$ cat config.mk
export PLATFORM = ihp-sg13g2
export DESIGN_NAME = mm_axis_seq_ctrl
export DESIGN_NICKNAME = d
export VERILOG_FILES = /design/src/rtl/mm_axis_pkg.sv /design/src/rtl/axis_skid2.sv /design/src/rtl/mm_axis_seq_ctrl.sv
export SDC_FILE = /design/constraint.sdc
export NUM_CORES = 1
export LEC_CHECK = 0
export BUFFER_PORTS_ARGS = -buffer_cell sg13g2_buf_4
export CELL_PAD_IN_SITES_DETAIL_PLACEMENT = 1
export CELL_PAD_IN_SITES_GLOBAL_PLACEMENT = 1
export CORE_MARGIN = 20
export CORE_UTILIZATION = 40
export CTS_BUF_LIST = sg13g2_buf_8
export DETAILED_ROUTE_END_ITERATION = 16
export PLACE_DENSITY_LB_ADDON = 0.3
export SETUP_SLACK_MARGIN = 0.05
export SLEW_MARGIN = 10
export SYNTH_ARGS = -nofsm -noshare
export SYNTH_HDL_FRONTEND = slang
export SYNTH_HIERARCHICAL = 1
export SYNTH_SLANG_ARGS = --single-unit
$ cat constraint.sdc
create_clock -name aclk -period 1.82 [get_ports aclk]
set_clock_uncertainty 0.2 [all_clocks]
set_input_delay 0.364 -clock aclk [delete_from_list [all_inputs] [get_ports aclk]]
set_output_delay 0.364 -clock aclk [all_outputs]
set_load 0.05 [all_outputs]
$ cat src/rtl/mm_axis_pkg.sv
// Shared types and sizing helpers for the AXI-Stream matrix-multiply sequencer.
package mm_axis_pkg;

  typedef enum logic [2:0] {
    StIdle,
    StLoad,
    StStart,
    StCompute,
    StDrain
  } state_e;

  localparam int unsigned DefWidth     = 16;
  localparam int unsigned DefChunkSize = 4;
  localparam int unsigned DefNumCores  = 2;
  localparam int unsigned WeWidth      = 8;

  function automatic int unsigned beat_width(input int unsigned width,
                                             input int unsigned chunk,
                                             input int unsigned cores);
    return width * chunk * cores;
  endfunction

  // Beats needed to move a rows x cols word matrix, chunk*cores words per beat, rounded up.
  function automatic int unsigned num_elements(input int unsigned rows,
                                               input int unsigned cols,
                                               input int unsigned chunk,
                                               input int unsigned cores);
    return (rows * cols + chunk * cores - 1) / (chunk * cores);
  endfunction

endpackage

$ cat src/rtl/axis_skid2.sv
// Two-entry valid/ready buffer; head entry always drives the output.
module axis_skid2 #(
  parameter int unsigned DataW = 128
) (
  input  logic             clk,
  input  logic             rst_n,
  input  logic             push_valid,
  input  logic [DataW-1:0] push_data,
  input  logic             pop_ready,
  output logic             pop_valid,
  output logic [DataW-1:0] pop_data,
  output logic [1:0]       occupancy
);

  logic [DataW-1:0] head_q, head_d, tail_q, tail_d;
  logic [1:0]       cnt_q, cnt_d;
  logic             pop;

  assign pop_valid = cnt_q != 2'd0;
  assign pop_data  = head_q;
  assign occupancy = cnt_q;
  assign pop       = pop_valid & pop_ready;

  always_comb begin
    head_d = head_q;
    tail_d = tail_q;
    cnt_d  = cnt_q;
    case ({push_valid, pop})
      2'b10: begin
        if (cnt_q == 2'd0) head_d = push_data;
        else               tail_d = push_data;
        cnt_d = cnt_q + 2'd1;
      end
      2'b01: begin
        head_d = tail_q;
        cnt_d  = cnt_q - 2'd1;
      end
      2'b11: begin
        // Occupancy holds; the new beat lands behind whatever remains.
        if (cnt_q == 2'd1) begin
          head_d = push_data;
        end else begin
          head_d = tail_q;
          tail_d = push_data;
        end
      end
      default: ;
    endcase
  end

  always_ff @(posedge clk or negedge rst_n) begin
    if (!rst_n) begin
      head_q <= '0;
      tail_q <= '0;
      cnt_q  <= 2'd0;
    end else begin
      head_q <= head_d;
      tail_q <= tail_d;
      cnt_q  <= cnt_d;
    end
  end

endmodule

$ cat src/rtl/mm_axis_seq_ctrl.sv
// Loads input/weight BRAMs from MM2S streams, runs the core, then streams results to S2MM.
module mm_axis_seq_ctrl
  import mm_axis_pkg::*;
#(
  parameter int unsigned WIDTH          = DefWidth,
  parameter int unsigned CHUNK_SIZE     = DefChunkSize,
  parameter int unsigned NUM_CORES      = DefNumCores,
  parameter int unsigned NUM_I_ELEMENTS = 4,
  parameter int unsigned NUM_W_ELEMENTS = 6,
  parameter int unsigned NUM_O_ELEMENTS = 6,
  parameter int unsigned IN_ADDR_W      = 2,
  parameter int unsigned WB_ADDR_W      = 3,
  parameter int unsigned OUT_ADDR_W     = 3
) (
  input  logic                                  aclk,
  input  logic                                  aresetn,
  input  logic                                  mm2s_i_tvalid,
  output logic                                  mm2s_i_tready,
  input  logic [WIDTH*CHUNK_SIZE*NUM_CORES-1:0] mm2s_i_tdata,
  input  logic                                  mm2s_w_tvalid,
  output logic                                  mm2s_w_tready,
  input  logic [WIDTH*CHUNK_SIZE-1:0]           mm2s_w_tdata,
  output logic                                  in_ena,
  output logic [WeWidth-1:0]                    in_wea,
  output logic [IN_ADDR_W-1:0]                  in_addra,
  output logic [WIDTH*CHUNK_SIZE*NUM_CORES-1:0] in_dina,
  output logic                                  wb_ena,
  output logic [WeWidth-1:0]                    wb_wea,
  output logic [WB_ADDR_W-1:0]                  wb_addra,
  output logic [WIDTH*CHUNK_SIZE-1:0]           wb_dina,
  output logic                                  top_start,
  input  logic                                  top_done,
  output logic                                  out_enb,
  output logic [OUT_ADDR_W-1:0]                 out_addrb,
  input  logic [WIDTH*CHUNK_SIZE*NUM_CORES-1:0] out_doutb,
  output logic                                  s2mm_tvalid,
  input  logic                                  s2mm_tready,
  output logic [WIDTH*CHUNK_SIZE*NUM_CORES-1:0] s2mm_tdata,
  output logic                                  s2mm_tlast,
  output logic                                  busy,
  output logic                                  job_done
);

  localparam int unsigned BeatW = beat_width(WIDTH, CHUNK_SIZE, NUM_CORES);
  localparam int unsigned ICntW = $clog2(NUM_I_ELEMENTS + 1);
  localparam int unsigned WCntW = $clog2(NUM_W_ELEMENTS + 1);
  localparam int unsigned OCntW = $clog2(NUM_O_ELEMENTS + 1);
  localparam logic [ICntW-1:0] IEnd  = ICntW'(NUM_I_ELEMENTS);
  localparam logic [WCntW-1:0] WEnd  = WCntW'(NUM_W_ELEMENTS);
  localparam logic [OCntW-1:0] OEnd  = OCntW'(NUM_O_ELEMENTS);
  localparam logic [OCntW-1:0] OLast = OCntW'(NUM_O_ELEMENTS - 1);

  state_e           state_q, state_d;
  logic [ICntW-1:0] i_cnt_q, i_cnt_d;
  logic [WCntW-1:0] w_cnt_q, w_cnt_d;
  logic [OCntW-1:0] rd_ptr_q, rd_ptr_d, beat_q, beat_d;
  logic             inflight_q;
  logic             i_hs, w_hs, rd_issue, pop, last_beat;
  logic [1:0]       occupancy;
  logic [2:0]       pending, allowance;

  assign mm2s_i_tready = (state_q == StLoad) && (i_cnt_q < IEnd);
  assign mm2s_w_tready = (state_q == StLoad) && (w_cnt_q < WEnd);
  assign i_hs          = mm2s_i_tready & mm2s_i_tvalid;
  assign w_hs          = mm2s_w_tready & mm2s_w_tvalid;

  assign in_ena   = i_hs;
  assign in_wea   = {WeWidth{i_hs}};
  assign in_addra = i_hs ? IN_ADDR_W'(i_cnt_q) : '0;
  assign in_dina  = i_hs ? mm2s_i_tdata : '0;
  assign wb_ena   = w_hs;
  assign wb_wea   = {WeWidth{w_hs}};
  assign wb_addra = w_hs ? WB_ADDR_W'(w_cnt_q) : '0;
  assign wb_dina  = w_hs ? mm2s_w_tdata : '0;

  assign pop       = s2mm_tvalid & s2mm_tready;
  // A beat leaving this cycle frees its slot before the read issued now arrives.
  assign pending   = {1'b0, occupancy} + {2'b00, inflight_q};
  assign allowance = 3'd2 + {2'b00, pop};
  assign rd_issue  = (state_q == StDrain) && (rd_ptr_q < OEnd) && (pending < allowance);
  assign out_enb   = rd_issue;
  assign out_addrb = rd_issue ? OUT_ADDR_W'(rd_ptr_q) : '0;

  assign last_beat  = beat_q == OLast;
  assign s2mm_tlast = s2mm_tvalid & last_beat;
  assign job_done   = (state_q == StDrain) & pop & last_beat;
  assign top_start  = state_q == StStart;
  assign busy       = state_q != StIdle;

  axis_skid2 #(
    .DataW(BeatW)
  ) u_skid (
    .clk       (aclk),
    .rst_n     (aresetn),
    .push_valid(inflight_q),
    .push_data (out_doutb),
    .pop_ready (s2mm_tready),
    .pop_valid (s2mm_tvalid),
    .pop_data  (s2mm_tdata),
    .occupancy (occupancy)
  );

  always_comb begin
    state_d  = state_q;
    i_cnt_d  = i_cnt_q;
    w_cnt_d  = w_cnt_q;
    rd_ptr_d = rd_ptr_q;
    beat_d   = beat_q;
    case (state_q)
      StIdle: begin
        if (mm2s_i_tvalid || mm2s_w_tvalid) state_d = StLoad;
      end
      StLoad: begin
        if (i_hs) i_cnt_d = i_cnt_q + ICntW'(1);
        if (w_hs) w_cnt_d = w_cnt_q + WCntW'(1);
        if ((i_cnt_q == IEnd) && (w_cnt_q == WEnd)) state_d = StStart;
      end
      StStart: begin
        i_cnt_d  = '0;
        w_cnt_d  = '0;
        rd_ptr_d = '0;
        beat_d   = '0;
        state_d  = StCompute;
      end
      StCompute: begin
        if (top_done) state_d = StDrain;
      end
      StDrain: begin
        if (rd_issue) rd_ptr_d = rd_ptr_q + OCntW'(1);
        if (pop)      beat_d   = beat_q + OCntW'(1);
        if (pop && last_beat) state_d = StIdle;
      end
      default: state_d = StIdle;
    endcase
  end

  always_ff @(posedge aclk or negedge aresetn) begin
    if (!aresetn) begin
      state_q    <= StIdle;
      i_cnt_q    <= '0;
      w_cnt_q    <= '0;
      rd_ptr_q   <= '0;
      beat_q     <= '0;
      inflight_q <= 1'b0;
    end else begin
      state_q    <= state_d;
      i_cnt_q    <= i_cnt_d;
      w_cnt_q    <= w_cnt_d;
      rd_ptr_q   <= rd_ptr_d;
      beat_q     <= beat_d;
      inflight_q <= rd_issue;
    end
  end

endmodule

==> results of run 1 <==
## what timing repair did
| action | 4_1_cts | 5_1_grt |
|---|---|---|
| hold buffers | 0 | 0 |
| pin swaps | 74 | 107 |
| setup endpoints to repair | 221 | 228 |
| gates resized for setup | 258 | 143 |
| setup buffers | 20 | 22 |
## through the flow
step | hold WS, ps | setup WS (ps) | instance area, sq um | total power, mW
after floorplan | 83.2 | 43.8 | 29300 | 17.0
after global placement | 101 | -38.9 | 40700 | 21.9
after detailed placement | 117 | -42.8 | 40700 | 22.2
after CTS | 29.4 | -145 | 44300 | 27.1
after global routing | 16.2 | -485 | 45400 | 29.4
final | 52.1 | -351 | 45400 | 28.7
## where the power goes
group          total, mW  internal (mW)  switching (mW)
sequential          10.9           9.99           0.901
clock               3.82           2.00            1.82
combinational       14.0           6.20            7.77
total               28.7           18.2            10.5
## how the worst max path moves through the flow
stage                                                from      endpoint  slack (ps)  depth (start not counted)
after global placement                      mm2s_i_tvalid   in_dina[91]         -40                          9
after CTS                          state_q[2]$_DFFE_PN0P_   in_dina[39]        -150                          9
after global routing               state_q[2]$_DFFE_PN0P_   wb_dina[49]        -480                          9
final                              state_q[2]$_DFFE_PN0P_   wb_dina[49]        -350                          9
after detailed placement                    mm2s_i_tvalid     in_wea[5]         -40                          8
after floorplan           u_skid/occupancy[0]$_DFFE_PN0P_  out_addrb[1]          40                          6
## cells in the final DEF, fill, tap and decap left out, types with 3 or more instances in the layout
cell	count
buf_4	487
buf_8	294
dfrbpq_1	269
buf_1	218
o21ai_1	138
inv_1	137
or2_1	131
mux2_1	131
nor2b_1	130
a22oi_1	130
and2_1	129
nand3b_1	129
and4_1	129
and2_2	73
buf_2	67
buf_16	33
nand2_1	10
nor2_1	8
nand3_1	7
nand2b_1	5
dfrbpq_2	5
nor3_1	4
nor2b_2	4
nor2_2	3
a21oi_1	3
## area by class of cell
cell class / instances / area share
Clock inverter: 1 / 0.000399
Inverter: 138 / 0.0167
Sequential cell: 274 / 0.296
Multi-Input combinational cell: 1182 / 0.298
Clock buffer: 49 / 0.0254
Timing Repair Buffer: 1050 / 0.364
## worst reg2reg max path: stages (launching register included)
cell and delay, ps:
dfrbpq_2 210, buf_1 130, nand2b_1 280, buf_2 230, buf_1 220, nand3b_1 160
and4_1 240
## per-layer routing
metal / up-vias / track usage / wire length (um)
Metal1: 8159 / - / -
Metal2: 9544 / 0.379 / 67700
Metal3: 960 / 0.248 / 55600
Metal4: 26 / 0.00861 / 8760
Metal5: - / 0 / 126
## flip-flops by register name, summed over array words and instances, names as in the netlist, 2 cells and up
register,cells
rd_ptr_q,3
u_skid/occupancy,2
beat_q,3
state_q,3
w_cnt_q,3
u_skid/pop_data,128
i_cnt_q,3
u_skid/tail_q,128
## kinds of logic (layout without fill, tap and decap cells)
family | Yosys count | count (layout) | synth area share
mux | 131 | 131 | 0.0811
buf+inv | 309 | 1238 | 0.0860
simple gates | 772 | 772 | 0.279
compound gates | 275 | 275 | 0.0935
flops | 274 | 274 | 0.458
xor+xnor | 4 | 4 | 0.00198
==> out/results.tsv, run 1 <==
stage	metric	value	unit
final_layout	final_cell_count_no_fill	2694	
worst_setup_path	crit_path_cell_trace	nand2b_1 > buf_1 > buf_2 > nor4_2 > buf_8 > buf_16 > buf_16 > and2_2 > buf_8	
global_routing	gr-usage-all-layers	0.155	
drt	antenna_left	0	
floorplanning	core-area	71500	sq um
drt	drt-wirelength-per-cell	49.1	um
timing	drv_fanout	0	
global_routing	grt_overflow_total	0	
timing	final-hold-violation-count	0	
placed_design	port_buffers	679	
logic_synthesis	synth-seq-cells	274	
global_routing	grt_first_pass_wirelength	167	mm
logic_synthesis	synth_area_per_cell	16.6	sq um
final_layout	final_util	0.635	
floorplanning	initial_core_util	0.410	
logic_synthesis	synth_cell_types	30	
logic_synthesis	synth_top_area_frac	0.458	
final_layout	nets	3016	
cts	ctsHtreeMaxLevel	3	
logic_synthesis	synth_area_leaders	dfrbpq_1 (46%), mux2_1 (8.1%), and4_1 (6.4%)	
logic_synthesis	synth_flop_cell	dfrbpq_1	
final_layout	multiInputGateArea	13500	sq um
cts	root_buffer	buf_8	
logic_synthesis	synth_common_cells	dfrbpq_1 (274), and2_1 (202), inv_1 (138), o21ai_1 (138)	
timing	setup_slack	-351	ps
cts	clock_path_buffers	3	
worst_setup_path	r2r_cells	6	
timing	slew_headroom	0.851	
worst_setup_path	critPathMaxStageDelay	200	ps
worst_setup_path	critPathBufInv	6	
logic_synthesis	syn_inst	1765	
worst_setup_path	end_kind	output pin	
drt	drt_iter0_drc	1608	
power_and_ir_drop	peakVddDrop	0.0158	V
worst_setup_path	crit_slowest_cell	dfrbpq_2	
cts	numCtsBuffers	44	
worst_setup_path	r2r_end	u_skid/pop_data[14]$_DFFE_PN0P_	
cts	clock_sinks	274	
timing	period_needed	2170	ps
worst_setup_path	crit_path_max_fanout	8	
logic_synthesis	yosysSeqAreaShare	0.458	
global_routing	grt_start_max_net_pins	9	
worst_setup_path	regToRegStartpoint	u_skid/occupancy[0]$_DFFE_PN0P_	
timing	fmax	0.461	GHz
floorplanning	die_h	311	um
worst_setup_path	rrSetupSlack	10	ps
timing	rsz0062_at_grt	true	
worst_setup_path	crit_family	buffers and inverters	
floorplanning	io_pins	680	
placed_design	gp_congestion	0.689	
timing	worstMarginPinSlew	375	ps
floorplanning	dieWidth	311	um
timing	maxSlewViolCount	0	
logic_synthesis	netlist.top_cell.by_area	dfrbpq_1	
timing	setup_viol	221	
floorplanning	num_tap_cells	0	
worst_setup_path	worstPathRequired	1260	ps
flow_run	cap_violations	0	
floorplanning	die_area	96500	sq um
logic_synthesis	syn_nets	2091	
run_status	outcome	finished, violations left	
logic_synthesis	post-synth-top-count-cell	dfrbpq_1	
drt	drt_first_pass_iters	5	
placed_design	place_inst	2607	
cts	clock_latency	300	ps
final_layout	syn2layout_area_growth	55.1	%
final_layout	n_antenna_cell	0	
final_layout	fillers	4426	
timing	tns	-54560	ps
min_path	holdPathStages	2	
global_routing	antenna_found_initial	0	
worst_setup_path	arrival	1610	ps
global_routing	grt_pass1_vias	18332	
drt	drt_wl_total	132	mm
final_layout	drive_above_1_share	0.362	
drt	vias_per_cell	6.94	
min_path	min_path_type	input port to flip-flop	
min_path	min_to	u_skid/tail_q[28]$_DFFE_PN0P_	
cts	cts.clk_slew.worst_paths	50	ps
power_and_ir_drop	cellPowerDensity	631	nW/um^2
floorplanning	row_count	70	
drt	drc	0	
drt	vias	18689	
logic_synthesis	synth_area	29300	sq um
power_and_ir_drop	power.leakage	1860	nW
worst_setup_path	crit_type	flip-flop to output pin	
timing	post-route-period-util	1.19	
final_layout	layout.area.seq	13400	sq um
worst_setup_path	startpoint_type	flip-flop	
min_path	worstHoldStart	out_doutb[28]	
logic_synthesis	ys.warnings.count	4	
run_status	violations	negative setup slack	
cts	cts_tree	built	
placed_design	hpwl	91.9	mm
No activity file was read; power rests on OpenSTA's default activity.
==> run 2: changes to the inputs <==
--- a/config.mk
+++ b/config.mk
@@ -8,7 +8,7 @@
 export BUFFER_PORTS_ARGS = -buffer_cell sg13g2_buf_4
 export CELL_PAD_IN_SITES_DETAIL_PLACEMENT = 1
 export CELL_PAD_IN_SITES_GLOBAL_PLACEMENT = 1
-export CORE_MARGIN = 20
+export CORE_MARGIN = 25
 export CORE_UTILIZATION = 40
 export CTS_BUF_LIST = sg13g2_buf_8
 export DETAILED_ROUTE_END_ITERATION = 16
==> constraint.sdc (replaced) <==
create_clock -name aclk -period 1.82 [get_ports aclk]
set_clock_uncertainty 0.2 [all_clocks]
set_input_delay 0.364 -clock aclk [delete_from_list [all_inputs] [get_ports aclk]]
set_output_delay 0.364 -clock aclk [all_outputs]
set_load 0.1 [all_outputs]
==> out/results.tsv, run 2 (synthesis gave the netlist of run 1 again) <==
stage	metric	value	unit
worst_setup_path	arrival	1630	ps
timing	tns	-58270	ps
drt	drt_first_pass_iters	5	
cts	ctsHtreeMaxLevel	3	
run_status	outcome	finished, violations left	
worst_setup_path	startpoint_type	flip-flop	
floorplanning	dieWidth	321	um
final_layout	fillers	4130	
drt	drc	0	
final_layout	n_antenna_cell	0	
drt	vias_per_cell	7.31	
global_routing	grt_start_max_net_pins	9	
timing	post-route-period-util	1.21	
drt	drt_iter0_drc	2433	
floorplanning	io_pins	680	
final_layout	final_cell_count_no_fill	2743	
placed_design	port_buffers	679	
global_routing	grt_overflow_total	0	
timing	drv_fanout	0	
power_and_ir_drop	cellPowerDensity	719	nW/um^2
run_status	violations	negative setup slack	
global_routing	grt_first_pass_wirelength	191	mm
timing	worstMarginPinSlew	368	ps
timing	period_needed	2200	ps
final_layout	syn2layout_area_growth	69.1	%
final_layout	drive_above_1_share	0.401	
placed_design	place_inst	2630	
flow_run	cap_violations	0	
floorplanning	core-area	72400	sq um
placed_design	dpl_worst_slack	-190	ps
cts	numCtsBuffers	44	
floorplanning	initial_core_util	0.405	
cts	postCtsHoldBufs	0	
drt	drt-wirelength-per-cell	56.4	um
final_layout	final_common_cell	buf_4	
final_layout	design_area	49500	sq um
placed_design	hpwl	95.2	mm
global_routing	grt_pass1_vias	19151	
worst_setup_path	end_kind	output pin	
min_path	min_path_type	input port to flip-flop	
drt	drt_wl_total	155	mm
placed_design	gp_congestion	0.728	
floorplanning	row_count	71	
timing	setup_viol	221	
cts	cts.clk_slew.worst_paths	40	ps
timing	setup_slack	-377	ps
final_layout	layout.area.seq	13400	sq um
floorplanning	num_tap_cells	0	
cts	clock_sinks	274	
drt	vias	20042	
global_routing	gr-usage-all-layers	0.172	
timing	rsz0062_at_grt	true	
power_and_ir_drop	power.leakage	1780	nW
cts	root_buffer	buf_8	
floorplanning	die_area	103000	sq um
cts	cts_tree	built	
timing	fin_worst_hold_slack	59.9	ps
worst_setup_path	worstPathRequired	1260	ps
cts	clock_latency	300	ps
global_routing	antenna_found_initial	0	
timing	maxSlewViolCount	0	
cts	clock_path_buffers	3	
timing	slew_headroom	0.853	
timing	fmax	0.455	GHz
placed_design	placed_area	41000	sq um
final_layout	most-common-layout-cells	buf_4 (477), dfrbpq_1 (270), buf_1 (243), buf_8 (191), buf_16 (173)	
floorplanning	die_h	321	um
final_layout	multiInputGateArea	13700	sq um
final_layout	nets	3064	
drt	antenna_left	0	
worst_setup_path	crit_type	flip-flop to output pin	
power_and_ir_drop	peakVddDrop	0.0308	V
timing	final-hold-violation-count	0	
worst_setup_path	crit_path_max_fanout	8	
==> run 2: changes by cell type in the layout (fill, tap and decap cells not counted), moves of 2 or more <==
| cell | delta |
|---|---|
| and2_1 | -94 |
| and2_2 | +94 |
| buf_1 | +25 |
| buf_16 | +140 |
| buf_2 | -4 |
| buf_4 | -10 |
| buf_8 | -103 |
| nand2b_1 | -2 |
| nand2b_2 | +2 |
| nor2b_1 | -2 |
| nor2b_2 | +2 |
==> run 2: critical path, cell delays in order, from the launching register on <==
cell and delay [ps]:
dfrbpq_2 190, nand2b_2 120, buf_2 90, buf_8 80
nor4_2 180, buf_8 180, buf_16 90, buf_16 70
buf_1 70, and2_2 140, buf_16 110
==> run 2: area by class of cell <==
cell class                 instances  share of cell area
multi-input combinational       1182               0.277
inverter                         138              0.0152
timing repair buffer            1098               0.413
sequential                       274               0.271
clock buffer                      49              0.0233
clock inverter                     2            0.000330
==> run 2: path summary, 6_finish.rpt <==
check / startpoint / endpoint / slack (ps) / cells past startpoint
max reg2reg: state_q[2]$_DFFE_PN0P_ / w_cnt_q[1]$_DFFE_PN0P_ / 20 / 12
max: state_q[2]$_DFFE_PN0P_ / wb_dina[9] / -380 / 10
max in group asynchronous: aresetn / u_skid/pop_data[18]$_DFFE_PN0P_ / 640 / 3
min: out_doutb[79] / u_skid/tail_q[79]$_DFFE_PN0P_ / 60 / 2
min reg2reg: u_skid/tail_q[102]$_DFFE_PN0P_ / u_skid/tail_q[102]$_DFFE_PN0P_ / 130 / 1
min in group asynchronous: aresetn / u_skid/pop_data[22]$_DFFE_PN0P_ / 110 / 1
==> run 2: repair_timing <==
action	CTS	global route
setup buffers	37	41
hold endpoints to repair	0	0
endpoints found under the setup margin	222	310
resized for setup	445	146
pin swaps	135	44
==> run 2: through the flow <==
step | util | total power [mW]
2_1_floorplan | - | 21.5
3_3_place_gp | 0.566 | 26.4
3_5_place_dp | 0.566 | 26.7
4_1_cts | 0.662 | 33.4
5_1_grt | 0.684 | 36.4
6_report | 0.684 | 35.6
==> run 2: report_power, final <==
| group | switching, mW | internal [mW] |
|---|---|---|
| clock | 1.81 | 2.00 |
| sequential | 0.903 | 9.99 |
| combinational | 12.9 | 8.06 |
==> run 2: layer usage <==
| metal | wire (um) | GRT usage |
|---|---|---|
| Metal5 | 229 | 0 |
| Metal3 | 57400 | 0.238 |
| Metal4 | 17700 | 0.0246 |
| Metal2 | 79200 | 0.449 |
